This run uses the IHP SG13G2 PDK with a modified .lib file. The gates' delay, capacitance and power values were changed, so the results differ from those of the original IHP SG13G2. The other PDK files (.lef, .gds, wire RC) are unchanged.

==> src/rtl/mips_pkg.sv <==
// mips_pkg: shared jump-kind codes, fetch FSM states and word size for the fetch stage.
package mips_pkg;
   typedef enum logic [1:0] {JK_COND = 2'b00, JK_ABS = 2'b01, JK_REG = 2'b10, JK_RSVD = 2'b11} jump_kind_e;
   typedef enum logic [1:0] {ST_RST = 2'b00, ST_RUN = 2'b01, ST_SLOT = 2'b10} state_e;
   localparam logic [31:0] WORD_BYTES = 32'd4;
endpackage

==> src/rtl/jump_target_mux.sv <==
// jump_target_mux: decides whether the ID-stage branch/jump is taken and selects its target.
module jump_target_mux
   import mips_pkg::*;
(
   input  logic [1:0]  jump_kind_i,
   input  logic        id_b_instr_i,
   input  logic        branch_taken_i,
   input  logic [31:0] branch_target_i,
   input  logic [25:0] instr_index_i,
   input  logic [31:0] rs_target_i,
   input  logic [31:0] pc_i,
   output logic        taken_o,
   output logic [31:0] target_o,
   output logic        misaligned_o
);
   logic is_cond, is_abs, is_reg;
   always_comb begin
      is_cond      = jump_kind_i == JK_COND;
      is_abs       = jump_kind_i == JK_ABS;
      is_reg       = jump_kind_i == JK_REG;
      taken_o      = id_b_instr_i & ((is_cond & branch_taken_i) | is_abs | is_reg);
      // ABS uses the region bits of the delay slot's address, i.e. the current fetch PC
      target_o     = is_abs ? {pc_i[31:28], instr_index_i, 2'b00} :
                     is_reg ? {rs_target_i[31:2], 2'b00} : branch_target_i;
      misaligned_o = is_reg & (|rs_target_i[1:0]);
   end
endmodule

==> src/rtl/pc_sequencer.sv <==
// pc_sequencer: fetch-stage PC/nPC controller with single delay slot, stalls and link address.
module pc_sequencer
   import mips_pkg::*;
#(
   parameter logic [31:0] RESET_PC = 32'h0000_0000
) (
   input  logic        clk_i,
   input  logic        reset_i,
   input  logic        stall_i,
   input  logic        id_b_instr_i,
   input  logic        branch_taken_i,
   input  logic [1:0]  jump_kind_i,
   input  logic [31:0] branch_target_i,
   input  logic [25:0] instr_index_i,
   input  logic [31:0] rs_target_i,
   input  logic [31:0] id_pc_i,
   output logic [31:0] pc_o,
   output logic [31:0] npc_o,
   output logic        fetch_valid_o,
   output logic        in_slot_o,
   output logic        redirect_o,
   output logic [31:0] link_addr_o,
   output logic        slot_error_o,
   output logic        align_error_o
);
   state_e      state_q;
   logic [31:0] pc_q, npc_q;
   logic        redirect_q, slot_err_q, align_err_q;
   logic        taken, misaligned, redirect_d;
   logic [31:0] target, npc_d;

   jump_target_mux u_mux (
      .jump_kind_i    (jump_kind_i),
      .id_b_instr_i   (id_b_instr_i),
      .branch_taken_i (branch_taken_i),
      .branch_target_i(branch_target_i),
      .instr_index_i  (instr_index_i),
      .rs_target_i    (rs_target_i),
      .pc_i           (pc_q),
      .taken_o        (taken),
      .target_o       (target),
      .misaligned_o   (misaligned)
   );

   always_comb begin
      redirect_d = (state_q == ST_RUN) & taken;
      npc_d      = redirect_d ? target : npc_q + WORD_BYTES;
   end

   always_ff @(posedge clk_i) begin
      if (reset_i) begin
         state_q     <= ST_RST;
         pc_q        <= RESET_PC;
         npc_q       <= RESET_PC + WORD_BYTES;
         redirect_q  <= 1'b0;
         slot_err_q  <= 1'b0;
         align_err_q <= 1'b0;
      end else if (stall_i) begin
         redirect_q  <= 1'b0;
         slot_err_q  <= 1'b0;
         align_err_q <= 1'b0;
      end else begin
         redirect_q  <= redirect_d;
         align_err_q <= redirect_d & misaligned;
         slot_err_q  <= (state_q == ST_SLOT) & id_b_instr_i;
         if (state_q == ST_RST) begin
            state_q <= ST_RUN;
         end else begin
            pc_q    <= npc_q;
            npc_q   <= npc_d;
            state_q <= redirect_d ? ST_SLOT : ST_RUN;
         end
      end
   end

   assign pc_o          = pc_q;
   assign npc_o         = npc_q;
   assign fetch_valid_o = state_q != ST_RST;
   assign in_slot_o     = state_q == ST_SLOT;
   assign redirect_o    = redirect_q;
   assign slot_error_o  = slot_err_q;
   assign align_error_o = align_err_q;
   assign link_addr_o   = id_pc_i + 2 * WORD_BYTES;
endmodule

==> config.mk <==
export PLATFORM = ihp-sg13g2
export DESIGN_NAME = pc_sequencer
export DESIGN_NICKNAME = d
export VERILOG_FILES = /design/src/rtl/mips_pkg.sv /design/src/rtl/jump_target_mux.sv /design/src/rtl/pc_sequencer.sv
export SDC_FILE = /design/constraint.sdc
export NUM_CORES = 1
export LEC_CHECK = 0
export BUFFER_PORTS_ARGS = -buffer_cell sg13g2_buf_2
export CAP_MARGIN = 20
export CORE_ASPECT_RATIO = 0.6
export CORE_MARGIN = 25
export CORE_UTILIZATION = 50
export DETAILED_ROUTE_END_ITERATION = 10
export GPL_ROUTABILITY_DRIVEN = 0
export GPL_TIMING_DRIVEN = 0
export LIB_FILES = /design/modified/sg13g2_stdcell_typ_1p20V_25C.lib
export PLACE_DENSITY_LB_ADDON = 0.08
export SYNTH_ARGS = -nofsm -noshare
export SYNTH_HDL_FRONTEND = slang
export SYNTH_SLANG_ARGS = --single-unit
==> constraint.sdc <==
create_clock -name clk_i -period 2.06 [get_ports clk_i]
set_clock_uncertainty 0.2 [all_clocks]
set_input_delay 0.206 -clock clk_i [delete_from_list [all_inputs] [get_ports clk_i]]
set_output_delay 0.206 -clock clk_i [all_outputs]
set_load 0.02 [all_outputs]
==> ihp-sg13g2_excerpts/config.mk <==
# Excerpt of ihp-sg13g2/config.mk
# A value set with ?= is a default, which the design's own settings replace.
export DONT_USE_CELLS += \
sg13g2_lgcp_1 \
sg13g2_sighold \
sg13g2_slgcp_1 \
sg13g2_dfrbp_2
export IO_PLACER_V ?= Metal2
export IO_PLACER_H ?= Metal3
export CORE_MARGIN ?= 17.5
export PLACE_DENSITY ?= 0.65
export MIN_ROUTING_LAYER    ?= Metal2
export MAX_ROUTING_LAYER    ?= Metal5
==> ihp-sg13g2_excerpts/tech.lef <==
# Excerpt of ihp-sg13g2/lef/sg13g2_tech.lef
LAYER Metal2
  TYPE ROUTING ;
  DIRECTION VERTICAL ;
  PITCH 0.48 ;
  WIDTH 0.20 ;
END Metal2
LAYER Metal3
  TYPE ROUTING ;
  DIRECTION HORIZONTAL ;
  PITCH 0.42 ;
  WIDTH 0.20 ;
END Metal3
LAYER Metal4
  TYPE ROUTING ;
  DIRECTION VERTICAL ;
  PITCH 0.48 ;
  WIDTH 0.20 ;
END Metal4
LAYER Metal5
  TYPE ROUTING ;
  DIRECTION HORIZONTAL ;
  PITCH 0.42 ;
  WIDTH 0.20 ;
END Metal5
# Excerpt of ihp-sg13g2/lef/sg13g2_stdcell.lef
SITE CoreSite
  CLASS CORE ;
  SIZE 0.48 BY 3.78 ;
END CoreSite
==> ihp-sg13g2_excerpts/setRC.tcl <==
# Excerpt of ihp-sg13g2/setRC.tcl
# kohm/um and pF/um, for estimates until the routed wires are extracted.
set_layer_rc -layer Metal2 -resistance 2.53519E-03 -capacitance 1.69121E-04
set_layer_rc -layer Metal3 -resistance 1.54329E-03 -capacitance 1.82832E-04
set_layer_rc -layer Metal4 -resistance 6.31424E-04 -capacitance 1.66454E-04
set_layer_rc -layer Metal5 -resistance 6.84051E-04 -capacitance 8.57431E-05
set_wire_rc -signal -resistance 2.07259E-03 -capacitance 1.73072E-04
set_wire_rc -clock -resistance 2.48603E-03 -capacitance 1.44812E-04
==> ihp-sg13g2_excerpts/modified/cells.lib <==
/* modified .lib: these are not the original PDK's values */
/* An excerpt, not the whole library; the values are the modified ones that the flow read. Cells:
   for some kinds of gate, the type with the most total area after synthesis of the first run. Some
   cells of the worst setup path after synthesis of the first run are included. Delay tables are
   given for some arcs of that path, cut to the rows and columns near its slews and loads. Further
   tables are examples, with their first few index points only. Other cells, attributes and tables
   are omitted. */
/* /design/modified/sg13g2_stdcell_typ_1p20V_25C.lib (modified) */
library (sg13g2_stdcell_typ_1p20V_25C) {
  delay_model : table_lookup;
  capacitive_load_unit (1,pf);
  leakage_power_unit : "1pW";
  time_unit : "1ns";
  voltage_unit : "1V";
  nom_voltage : 1.2;
  power_lut_template (POWER_7x7ds1) {
    variable_1 : input_transition_time;
    variable_2 : total_output_net_capacitance;
  }
  lu_table_template (TIMING_DELAY_7x7ds1) {
    variable_1 : input_net_transition;
    variable_2 : total_output_net_capacitance;
  }
  power_lut_template (passive_POWER_7x1ds1) {
    variable_1 : input_transition_time;
  }
  cell (sg13g2_a21oi_1) {
    area : 9.072;
    cell_leakage_power : 144.241;
    pin (Y) {
      direction : "output";
      function : "!((A1*A2)+B1)";
      timing () {
        related_pin : "A1";
        timing_sense : negative_unate;
        timing_type : combinational;
        cell_rise (TIMING_DELAY_7x7ds1) {
          index_1 ("0.0186, 0.0966");
          index_2 ("0.001, 0.0234");
          values ( \
            "0.03659, 0.139388", \
            "0.0566653, 0.164706" \
          );
        }
      }
      internal_power () {
        related_pin : "B1";
        rise_power (POWER_7x7ds1) {
          index_1 ("0.0186, 0.0966");
          index_2 ("0.001, 0.0234");
          values ( \
            "0.00240321, 0.0028827", \
            "0.00233951, 0.00261601" \
          );
        }
      }
    }
    pin (A1) {
      direction : "input";
      capacitance : 0.00355643;
    }
    pin (A2) {
      direction : "input";
      capacitance : 0.0035984;
    }
    pin (B1) {
      direction : "input";
      capacitance : 0.00339638;
    }
  }
  cell (sg13g2_and2_1) {
    area : 9.072;
    cell_leakage_power : 198.158;
    pin (X) {
      direction : "output";
      function : "(A*B)";
      timing () {
        related_pin : "A";
        timing_sense : positive_unate;
        timing_type : combinational;
        cell_rise (TIMING_DELAY_7x7ds1) {
          index_1 ("0.0186, 0.0966");
          index_2 ("0.001, 0.0234, 0.039");
          values ( \
            "0.0477342, 0.097259, 0.128725", \
            "0.0709108, 0.121136, 0.152548" \
          );
        }
      }
    }
    pin (A) {
      direction : "input";
      capacitance : 0.00322905;
    }
    pin (B) {
      direction : "input";
      capacitance : 0.00322087;
    }
  }
  cell (sg13g2_buf_1) {
    area : 7.2576;
    cell_leakage_power : 79.4282;
    pin (X) {
      direction : "output";
      function : "A";
      timing () {
        related_pin : "A";
        timing_sense : positive_unate;
        timing_type : combinational;
        cell_rise (TIMING_DELAY_7x7ds1) {
          index_1 ("0.0186, 0.0966, 0.174");
          index_2 ("0.001, 0.0234");
          values ( \
            "0.057156, 0.132612", \
            "0.0954204, 0.171612", \
            "0.119356, 0.196396" \
          );
        }
      }
    }
    pin (A) {
      direction : "input";
      capacitance : 0.00319138;
    }
  }
  cell (sg13g2_dfrbpq_1) {
    area : 48.9888;
    cell_leakage_power : 561.568;
    pin (Q) {
      direction : "output";
      function : "IQ";
      timing () {
        related_pin : "CLK";
        timing_sense : non_unate;
        timing_type : rising_edge;
        cell_rise (TIMING_DELAY_7x7ds1) {
          index_1 ("0.0186, 0.0966");
          index_2 ("0.001, 0.0234, 0.039");
          values ( \
            "0.15006, 0.212694, 0.254277", \
            "0.186128, 0.249314, 0.291009" \
          );
        }
      }
    }
    pin (CLK) {
      direction : "input";
      capacitance : 0.00340671;
      internal_power () {
        rise_power (passive_POWER_7x1ds1) {
          index_1 ("0.0186, 0.0966");
          values ( \
            "0.00883744, 0.0085284" \
          );
        }
      }
    }
    pin (D) {
      direction : "input";
      capacitance : 0.00174613;
    }
    pin (RESET_B) {
      direction : "input";
      capacitance : 0.00625659;
    }
    ff (IQ,IQN) {
      clear : "RESET_B'";
      clocked_on : "CLK";
      next_state : "D";
    }
  }
  cell (sg13g2_inv_1) {
    area : 5.4432;
    cell_leakage_power : 47.8824;
    pin (Y) {
      direction : "output";
      function : "!(A)";
      timing () {
        related_pin : "A";
        timing_sense : negative_unate;
        timing_type : combinational;
        cell_rise (TIMING_DELAY_7x7ds1) {
          index_1 ("0.0186, 0.0966, 0.174");
          index_2 ("0.001, 0.0234");
          values ( \
            "0.0281736, 0.116309", \
            "0.0545718, 0.174509", \
            "0.0677592, 0.220611" \
          );
        }
      }
    }
    pin (A) {
      direction : "input";
      capacitance : 0.00321154;
    }
  }
  cell (sg13g2_mux2_1) {
    area : 18.144;
    cell_leakage_power : 270.973;
    pin (X) {
      direction : "output";
      function : "(!S*A0)+(S*A1)";
      timing () {
        related_pin : "A0";
        timing_sense : positive_unate;
        timing_type : combinational;
        cell_rise (TIMING_DELAY_7x7ds1) {
          index_1 ("0.0186, 0.0966");
          index_2 ("0.001, 0.0234, 0.039");
          values ( \
            "0.0614324, 0.116346, 0.150862", \
            "0.0890472, 0.144219, 0.178811" \
          );
        }
      }
    }
    pin (A0) {
      direction : "input";
      capacitance : 0.00275274;
    }
    pin (A1) {
      direction : "input";
      capacitance : 0.00285576;
    }
    pin (S) {
      direction : "input";
      capacitance : 0.00499981;
    }
  }
  cell (sg13g2_nand2_1) {
    area : 7.2576;
    cell_leakage_power : 85.3079;
    pin (Y) {
      direction : "output";
      function : "!(A*B)";
      internal_power () {
        related_pin : "B";
        rise_power (POWER_7x7ds1) {
          index_1 ("0.0186, 0.0966");
          index_2 ("0.001, 0.0234");
          values ( \
            "0.00168797, 0.00181564", \
            "0.00155596, 0.00169785" \
          );
        }
      }
    }
    pin (A) {
      direction : "input";
      capacitance : 0.00435775;
    }
    pin (B) {
      direction : "input";
      capacitance : 0.00449696;
    }
  }
  cell (sg13g2_nand4_1) {
    area : 10.8864;
    pin (Y) {
      direction : "output";
      function : "!(A*B*C*D)";
      timing () {
        related_pin : "D";
        timing_sense : negative_unate;
        timing_type : combinational;
        cell_fall (TIMING_DELAY_7x7ds1) {
          index_1 ("0.0186, 0.0966, 0.174, 0.3294");
          index_2 ("0.001, 0.0234, 0.039");
          values ( \
            "0.0804676, 0.253063, 0.371936", \
            "0.10553, 0.281285, 0.400508", \
            "0.122705, 0.304033, 0.423777", \
            "0.147915, 0.343395, 0.46615" \
          );
        }
      }
    }
    pin (A) {
      direction : "input";
      capacitance : 0.00433526;
    }
    pin (B) {
      direction : "input";
      capacitance : 0.00454561;
    }
    pin (C) {
      direction : "input";
      capacitance : 0.0045739;
    }
    pin (D) {
      direction : "input";
      capacitance : 0.004529;
    }
  }
  cell (sg13g2_nor3_1) {
    area : 9.072;
    cell_leakage_power : 136.921;
    pin (Y) {
      direction : "output";
      function : "!(A+B+C)";
    }
    pin (A) {
      direction : "input";
      capacitance : 0.00445625;
    }
    pin (B) {
      direction : "input";
      capacitance : 0.00447294;
    }
    pin (C) {
      direction : "input";
      capacitance : 0.00429016;
    }
  }
  cell (sg13g2_nor3_2) {
    area : 16.3296;
    pin (Y) {
      direction : "output";
      function : "!(A+B+C)";
      timing () {
        related_pin : "C";
        timing_sense : negative_unate;
        timing_type : combinational;
        cell_rise (TIMING_DELAY_7x7ds1) {
          index_1 ("0.174, 0.3294, 0.6408");
          index_2 ("0.001, 0.0468, 0.078");
          values ( \
            "0.0687087, 0.257027, 0.3701", \
            "0.0847782, 0.305703, 0.422206", \
            "0.108001, 0.385325, 0.517972" \
          );
        }
      }
    }
    pin (A) {
      direction : "input";
      capacitance : 0.00852434;
    }
    pin (B) {
      direction : "input";
      capacitance : 0.00851266;
    }
    pin (C) {
      direction : "input";
      capacitance : 0.00824634;
    }
  }
  cell (sg13g2_nor4_2) {
    area : 21.7728;
    pin (Y) {
      direction : "output";
      function : "!(A+B+C+D)";
      timing () {
        related_pin : "C";
        timing_sense : negative_unate;
        timing_type : combinational;
        cell_rise (TIMING_DELAY_7x7ds1) {
          index_1 ("0.0966, 0.174, 0.3294");
          index_2 ("0.001, 0.0468");
          values ( \
            "0.0944353, 0.321956", \
            "0.107486, 0.341872", \
            "0.126204, 0.382227" \
          );
        }
      }
    }
    pin (A) {
      direction : "input";
      capacitance : 0.00852314;
    }
    pin (B) {
      direction : "input";
      capacitance : 0.0084614;
    }
    pin (C) {
      direction : "input";
      capacitance : 0.00839465;
    }
    pin (D) {
      direction : "input";
      capacitance : 0.00819028;
    }
  }
  cell (sg13g2_o21ai_1) {
    area : 9.072;
    cell_leakage_power : 108.91;
    pin (Y) {
      direction : "output";
      function : "!((A1+A2)*B1)";
      timing () {
        related_pin : "A1";
        timing_sense : negative_unate;
        timing_type : combinational;
        cell_rise (TIMING_DELAY_7x7ds1) {
          index_1 ("0.0186, 0.0966, 0.174");
          index_2 ("0.001, 0.0234");
          values ( \
            "0.0494627, 0.165484", \
            "0.0705577, 0.189464", \
            "0.0842742, 0.209986" \
          );
        }
      }
    }
    pin (A1) {
      direction : "input";
      capacitance : 0.00418072;
    }
    pin (A2) {
      direction : "input";
      capacitance : 0.00414234;
    }
    pin (B1) {
      direction : "input";
      capacitance : 0.00397994;
    }
  }
  cell (sg13g2_or4_1) {
    area : 14.5152;
    cell_leakage_power : 105.493;
    pin (X) {
      direction : "output";
      function : "(A+B+C+D)";
      timing () {
        related_pin : "A";
        timing_sense : positive_unate;
        timing_type : combinational;
        cell_rise (TIMING_DELAY_7x7ds1) {
          index_1 ("0.0186, 0.0966, 0.174");
          index_2 ("0.001, 0.0234, 0.039");
          values ( \
            "0.078358, 0.159142, 0.210396", \
            "0.128331, 0.208937, 0.260209", \
            "0.162863, 0.244902, 0.295987" \
          );
        }
      }
    }
    pin (A) {
      direction : "input";
      capacitance : 0.00292427;
    }
    pin (B) {
      direction : "input";
      capacitance : 0.00282178;
    }
    pin (C) {
      direction : "input";
      capacitance : 0.00278476;
    }
    pin (D) {
      direction : "input";
      capacitance : 0.00269199;
    }
  }
  cell (sg13g2_tiehi) {
    area : 7.2576;
    cell_leakage_power : 75.4859;
    pin (L_HI) {
      direction : "output";
      function : "1";
    }
  }
  cell (sg13g2_xnor2_1) {
    area : 14.5152;
    cell_leakage_power : 212.296;
    pin (Y) {
      direction : "output";
      function : "!(A^B)";
      timing () {
        related_pin : "B";
        timing_sense : non_unate;
        timing_type : combinational;
        cell_rise (TIMING_DELAY_7x7ds1) {
          index_1 ("0.0966, 0.174");
          index_2 ("0.001, 0.0234, 0.039");
          values ( \
            "0.0746847, 0.214061, 0.303471", \
            "0.0922552, 0.247992, 0.338361" \
          );
        }
      }
    }
    pin (A) {
      direction : "input";
      capacitance : 0.00708346;
    }
    pin (B) {
      direction : "input";
      capacitance : 0.00641127;
    }
  }
}
The following results are with the modified .lib, not the original.
# Word level (Yosys, flattened, before mapping)
# Index checks and enable logic that the tools add are counted.
[classes]
add_sub_neg = 2
n_eq_ne = 4
mux = 5
bitwise_logic = 10
reduce_logical = 6
[op_table]
columns = ["operator", "count"]
rows = [
  ["2-to-1 mux 32 bit", 3],
  ["adder 32 x 3 -> 32 bit (second input constant)", 1],
  ["adder 32 x 4 -> 32 bit (second input constant)", 1],
  ["bitwise AND 1 bit", 6],
  ["equality test 2 x 1 -> 1 bit (second input constant)", 2],
  ["equality test 2 bit (second input constant)", 2],
  ["zero test 2 bit", 2],
  ["2-to-1 mux 2 bit", 2],
  ["OR reduction 2 bit", 2],
  ["NOT 1 bit", 2],
  ["bitwise OR 1 bit", 2],
  ["AND reduction 2 bit", 1],
  ["nonzero test 2 bit", 1],
]
[word_totals]
regBits = 69
out_inout_bits = 101

# Logic depth before layout (Yosys ltp)
# Gate-level depths: netlist of the first run.
[depth]
word_depth = 8
ltp_mapped = 9
depth_no_buf = 6

# Hierarchy
# From an unflattened synthesis of the first run, not the netlist that was laid out.
[hier_totals]
cells_unflattened = 634
area_unflattened_um2 = 9757.1
[by_module_without_submodules]
columns = ["module", "instances", "cells_each", "area_per_inst_um2", "seq_area_each_um2"]
rows = [
  ["pc_sequencer", 1, 523, 7661.5, 3380.2],
  ["jump_target_mux", 1, 111, 2095.6, 0.0],
]

# Worst setup path after synthesis of the first run
# OpenSTA, ideal clock, no wires.
[synth_path]
kind = "input to output"
startpoint = "in id_pc_i[6]"
endpoint = "out link_addr_o[31]"
arrival_ns = 1.594
setup_slack_ns = 0.060
path_stages = 6
path_buffers = 0
cell_sequence = "nand4_1 nor3_2 nand4_1 nor4_2 nand4_1 xnor2_1"
[synth_via]
elab_chain_len = 1
[synth_lines]
columns = ["item", "line_no", "text"]
rows = [
  ["start, declared", "pc_sequencer.sv:16", "input logic [31:0] id_pc_i,"],
  ["adder 32 x 4 -> 32 bit", "pc_sequencer.sv:83", "assign link_addr_o = id_pc_i + 2 * WORD_BYTES;"],
  ["end, declared", "pc_sequencer.sv:22", "output logic [31:0] link_addr_o,"],
]
# No other way between the ends.

# Worst setup path in the final report of the first run
[layout_path]
startpoint = "in id_pc_i[5]"
endpoint = "out link_addr_o[31]"
# Same word-level chain as after synthesis.

# The excerpt's cells in the synthesized netlist of the first run
[synth_cell_usage]
columns = ["lib_cell", "count", "total_area_um2"]
rows = [
  ["dfrbpq_1", 69, 3380.2],
  ["nand2_1", 115, 834.6],
  ["a21oi_1", 87, 789.3],
  ["mux2_1", 32, 580.6],
  ["o21ai_1", 54, 489.9],
  ["xnor2_1", 26, 377.4],
  ["buf_1", 50, 362.9],
  ["nor3_1", 22, 199.6],
  ["nand4_1", 14, 152.4],
  ["and2_1", 12, 108.9],
  ["inv_1", 10, 54.4],
  ["nor3_2", 3, 49.0],
  ["or4_1", 2, 29.0],
  ["nor4_2", 1, 21.8],
  ["tiehi", 1, 7.3],
  ["other types (15)", 160, 1583.6],
  ["all cells", 658, 9020.8],
]

# Cell delays on the worst setup path before layout of the first run
# OpenSTA, ideal clock, no wires.
[synth_path_start]
kind = "input to output"
input_arrival_ns = 0.2060
[synth_arcs]
columns = ["lib_cell", "arc", "edge_in_out", "input_slew_ns", "fanout", "output_load_pF", "cell_delay_ns", "out_arrival_ns"]
rows = [
  ["nand4_1", "D to Y", "rise to fall", 0.0000, 3, 0.0186, 0.2094, 0.4154],
  ["nor3_2", "C to Y", "fall to rise", 0.2263, 5, 0.0239, 0.1737, 0.5891],
  ["nand4_1", "D to Y", "rise to fall", 0.1687, 4, 0.0275, 0.3337, 0.9228],
  ["nor4_2", "C to Y", "fall to rise", 0.3184, 6, 0.0300, 0.2860, 1.2088],
  ["nand4_1", "D to Y", "rise to fall", 0.2693, 1, 0.0064, 0.1838, 1.3926],
  ["xnor2_1", "B to Y", "fall to rise", 0.1182, 1, 0.0200, 0.2017, 1.5943],
]
[synth_capture]
arrival_ns = 1.5943
required_time_ns = 1.6540
setup_slack_ns = 0.0597

The following results are with the modified .lib, not the original.
==> reports/qor.yml, run 1 <==
crit_path_start: "id_pc_i[5]"
vias_per_cell: 6.40
ctsHtreeMaxLevel: 4
ir_drop_mv: 8.98
antenna_found_initial: 0
initial_core_util_pct: 51.2
outcome: "complete, but fails checks"
grt.total_usage_pct: 13.7
cts.clk_slew.worst_paths_ns: 0.04
drt_wl_total_um: 37500
clock_latency_ns: 0.42
ys_warn_count: 1
power_frac_clock_pct: 43.4
drc: 0
dp_cells: 993
period_share_pct: 104
cts_root_buf: "buf_8"
critical_path_class: "input pin to output pin"
hpwl_um: 27800
tightestPinTransition_ns: 0.538
power.total_mw: 3.76
worst_slack_ns: -0.0778
finalSetupViolations: 2
n_fill_cell: 679
crit_fanout: 6
switching_power_mw: 1.01
grt_pass1_vias: 6658
drt_iter0_markers: 936
whs_ns: 0.0137
postSynthAreaPerCell_um2: 13.7
final_core_utilization_pct: 80.7
vias: 7105
multiInputGateArea_um2: 5220
synth_seq_cells: 69
critPathArrivalTime_ns: 1.73
drive_gt1_share_pct: 25.0
ff_latch_area_um2: 3380
maxCapViolCount: 0
areaGrowthSynthToFinish_pct: 57.8
layout.cells.non_filler: 1111
first_pass_iters: 5
syn_inst: 658
cp.required_ns: 1.65
port_buffers: 223
p_comb_share_pct: 17.2
die_width_um: 223
num_rows: 27
rsz0062_at_grt: "true"
hp-class: "input pin to flop"
cts_tree: "done"
numCtsBuffers: 17
swShare_pct: 27.0
finalSetupTns_ns: -0.0869
reg2reg_from: "state_q[1]$_SDFFE_PP0N_"
worstReg2RegEnd: "npc_o[4]$_SDFFE_PP0P_"
hold_start: "instr_index_i[6]"
die_area_um2: 34400
place_ws_ns: -0.384
coreArea_um2: 17600
ios: 230
num_antenna_cells: 0
fin_crit_ns: 2.14
ant_nets: 0
max-clock-path-buffers: 2
synth.cell_area_um2: 9020
mostFrequentLayoutCells: "buf_2 (249), nand2_1 (115), buf_1 (90)"
stdcell_area_um2: 14200
r2r_slack_ns: 0.02
hold_viol: 0
cp-start-kind: "input pin"
fmax_mhz: 468
p_leak_nw: 360
grt_first_pass_wirelength_um: 52600
reg2reg_depth: 8
seq_power_share_pct: 39.4
violations: "fanout limit, setup timing"
crit_path_end: "link_addr_o[31]"
ys_seq_area_share_pct: 37.5
slew_headroom_pct: 78.5
drv_slew: 0
wl_per_cell_um: 33.8
power.internal_mw: 2.74
fin_nets: 1231
layout_commonest_cell: "buf_2"
fp.dieH_um: 154
dpl-instance-area_um2: 11900
tapCellCount: 0
gr-total-overflow: 0
end_kind: "output pin"
power.density_nw_per_um2: 264
cts.sinks: 69
grt_max_degree: 17
drv_fanout: 1
synth_cell_types: 30
[what timing repair did]
item	CTS	global route
setup buffers	6	9
endpoints found under the hold margin	32	1
hold buffers	74	1
endpoints found under the setup margin	19	53
gates resized for setup	3	22
pin swaps	3	14
[worst min-delay path by stage]
stage / to / slack, ns / cells past startpoint
finish: npc_o[8]$_SDFFE_PP0P_ / 0.01 / 6
global route: npc_o[8]$_SDFFE_PP0P_ / 0.01 / 6
CTS: npc_o[6]$_SDFFE_PP0P_ / 0.0006 / 6
detailed placement: pc_o[24]$_SDFFE_PP0P_ / 0.08 / 2
global placement: pc_o[2]$_SDFFE_PP0P_ / 0.07 / 2
floorplan: slot_error_o$_SDFF_PP0_ / 0.09 / 2
[layout make-up]
type                    count  area share (%)
repair buffers            357            27.1
multi-input cells         526            36.6
inverters                  10           0.382
tie cells                  69            3.52
flip-flops and latches     69            23.7
plain buffers              52            2.68
clock buffers              28            5.96
[cell usage after synthesis]
cell        n  share of area, %
a21o_1     11               1.5
a21oi_1    87               8.7
a221oi_1    5              0.80
a22oi_1    10               1.2
and2_1     12               1.2
and3_1      2              0.28
and4_1      2              0.32
buf_1      50               4.0
buf_2       2              0.20
dfrbpq_1   69                37
inv_1      10              0.60
mux2_1     32               6.4
nand2_1   115               9.3
nand2b_1   22               2.2
nand3_1    35               3.5
nand3b_1    4              0.56
nand4_1    14               1.7
nor2_1     27               2.2
nor2b_1    21               2.1
nor3_1     22               2.2
nor3_2      3              0.54
nor4_1      7              0.84
nor4_2      1              0.24
o21ai_1    54               5.4
or2_1       2              0.20
or3_1       2              0.28
or4_1       2              0.32
tiehi       1             0.080
xnor2_1    26               4.2
xor2_1      8               1.3
[power groups by stage]
| stage | logic (mW) | clock network (mW) | registers [mW] |
|---|---|---|---|
| 2_1_floorplan | 0.283 | 0 | 1.50 |
| 3_3_place_gp | 0.475 | 0 | 1.50 |
| 3_5_place_dp | 0.511 | 0 | 1.50 |
| 4_1_cts | 0.596 | 1.65 | 1.48 |
| 5_1_grt | 0.681 | 1.70 | 1.48 |
| 6_report | 0.646 | 1.63 | 1.48 |
[worst max-delay path: stages]
cell and delay [ns]:
buf_16 0.06, nand4_1 0.20, nor3_2 0.18, nand4_1 0.15, buf_4 0.14, nor4_2 0.16, buf_8 0.15, nand4_1 0.17
xnor2_1 0.15, buf_2 0.15
[flip-flops by register name, summed over array words and instances, names as in the netlist]
| register | flops |
|---|---|
| align_error_o | 1 |
| npc_o | 32 |
| pc_o | 32 |
| redirect_o | 1 |
| slot_error_o | 1 |
| state_q | 2 |
[cell families after synthesis]
group / share of synthesized area [%]
AND/OR/NAND/NOR: 28.0
AO/OA/AOI/OAI: 17.7
flip-flops: 37.5
buffers and inverters: 4.83
XOR/XNOR: 5.47
multiplexers: 6.44
other: 0.0805
[layer usage]
| metal | wire length, um | GRT usage [%] | vias to the layer above | part of all wire, % |
|---|---|---|---|---|
| Metal4 | 4600 | 2.11 | 49 | 12 |
| Metal5 | 600 | 0.238 | - | 1.6 |
| Metal3 | 15100 | 20.3 | 627 | 40 |
| Metal2 | 17200 | 34.1 | 3258 | 46 |
| Metal1 | - | - | 3171 | - |
Note: power is estimated with default switching activity, not from simulation.
==> inputs of run 2 (changes only) <==
Clock period 2.06 ns to 2.2 ns, I/O delays scaled along.
The following results are with the modified .lib, not the original.
==> reports/qor.yml, run 2 (synthesis results as in run 1) <==
drt_wl_total_um: 34700
wl_per_cell_um: 31.8
slew_headroom_pct: 77.5
drv_fanout: 1
vias: 6680
antenna_found_initial: 0
tapCellCount: 0
tightestPinTransition_ns: 0.563
layout_commonest_cell: "buf_2"
vias_per_cell: 6.13
first_pass_iters: 5
grt_pass1_vias: 6510
max-clock-path-buffers: 2
clock_latency_ns: 0.41
dp_cells: 993
worstPathCellList: "buf_1 -> buf_1 -> buf_2 -> buf_1 -> o21ai_1 -> dlygate4sd3_1 -> a21oi_1 -> dlygate4sd3_1 -> nand2_1 -> a221oi_1"
ir_drop_mv: 6.66
ctsHtreeMaxLevel: 4
initial_core_util_pct: 51.2
cts_root_buf: "buf_8"
areaGrowthSynthToFinish_pct: 52.9
grt_max_degree: 17
cts_tree: "done"
drive_gt1_share_pct: 24.3
grt_first_pass_wirelength_um: 50500
fin_crit_ns: 2.15
rsz0062_at_grt: "false"
grt.total_usage_pct: 13.1
cp.required_ns: 2.28
cts.clk_slew.worst_paths_ns: 0.04
num_antenna_cells: 0
p_leak_nw: 383
crit_fanout: 8
port_buffers: 223
layout.cells.non_filler: 1090
gr-total-overflow: 0
num_rows: 27
critPathMaxStageDelay_ns: 0.46
ios: 230
finalSetupTns_ns: 0
period_share_pct: 97.8
path_common_cell: "buf_1"
mostFrequentLayoutCells: "buf_2 (242), nand2_1 (115), buf_1 (95)"
hold_viol: 0
hpwl_um: 27800
power.density_nw_per_um2: 252
crit_path_top_delay_cell: "dlygate4sd3_1"
maxCapViolCount: 0
critical_path_class: "input pin to flop"
drv_slew: 0
end_kind: "flop"
outcome: "complete, but fails checks"
power.total_mw: 3.48
fin_nets: 1210
drt_iter0_markers: 607
hp-class: "input pin to flop"
coreArea_um2: 17600
violations: "fanout limit"
cp-start-kind: "input pin"
drc: 0
ant_nets: 0
numCtsBuffers: 17
finalSetupViolations: 0
die_area_um2: 34400
die_width_um: 223
fp.dieH_um: 154
fmax_mhz: 465
critPathArrivalTime_ns: 2.24
cts.sinks: 69
run 2: changes by cell type in the layout (fill, tap and decap cells not counted):
cell           delta
dlygate4sd3_1    -14
nor3_2            -1
buf_8             -2
buf_2             -7
nor3_1            +1
buf_16            -3
buf_1             +5
run 2: final cells by class:
cell class / count / area [um^2]
multi-input cells: 526 / 5210
fillers: 738 / 3850
repair buffers: 336 / 3410
tie cells: 69 / 501
plain buffers: 52 / 381
flip-flops and latches: 69 / 3380
clock buffers: 28 / 849
inverters: 10 / 54.4
run 2: critical path: cells and delay by family:
family / cells / cell delay [ns]
compound gates: 3 / 0.28
buf+inv: 6 / 1.68
simple gates: 1 / 0.06
run 2: layer usage:
layer	track usage, %	wire (um)
Metal4	0.652	2750
Metal3	20.1	14700
Metal2	32.9	16900
Metal5	0.199	352
run 2: timing repair:
| item | 4_1_cts | 5_1_grt |
|---|---|---|
| hold buffers | 59 | 2 |
| gates resized for setup | 1 | 4 |
| setup buffers | 4 | 4 |
| hold endpoints to repair | 30 | 1 |
| endpoints found under the setup margin | 13 | 17 |
| pin swaps | 2 | 3 |
run 2: metrics by stage:
step	setup slack, ns	util [%]	instance area (um^2)	hold slack [ns]
2_1_floorplan	0.172	-	9510	0.0926
3_3_place_gp	-0.142	65.4	11500	0.0742
3_5_place_dp	-0.272	67.2	11900	0.0768
4_1_cts	0.0757	77.8	13700	0.00104
5_1_grt	0.00765	78.2	13800	0.00921
6_report	0.0474	78.2	13800	0.0232
run 2: worst paths after layout:
kind,startpoint,to,slack [ns],depth (start not counted)
max,jump_kind_i[1],npc_o[19]$_SDFFE_PP0P_,0.05,10
min,branch_target_i[31],npc_o[31]$_SDFFE_PP0P_,0.02,6
max reg2reg,state_q[1]$_SDFFE_PP0N_,npc_o[15]$_SDFFE_PP0P_,0.06,9
min reg2reg,pc_o[16]$_SDFFE_PP0P_,pc_o[16]$_SDFFE_PP0P_,0.09,2
run 2: power breakdown:
| group | internal [mW] | total, mW | switching, mW |
|---|---|---|---|
| clock | 0.940 | 1.53 | 0.585 |
| sequential | 1.37 | 1.39 | 0.0167 |
| combinational | 0.238 | 0.568 | 0.330 |
| total | 2.55 | 3.48 | 0.932 |
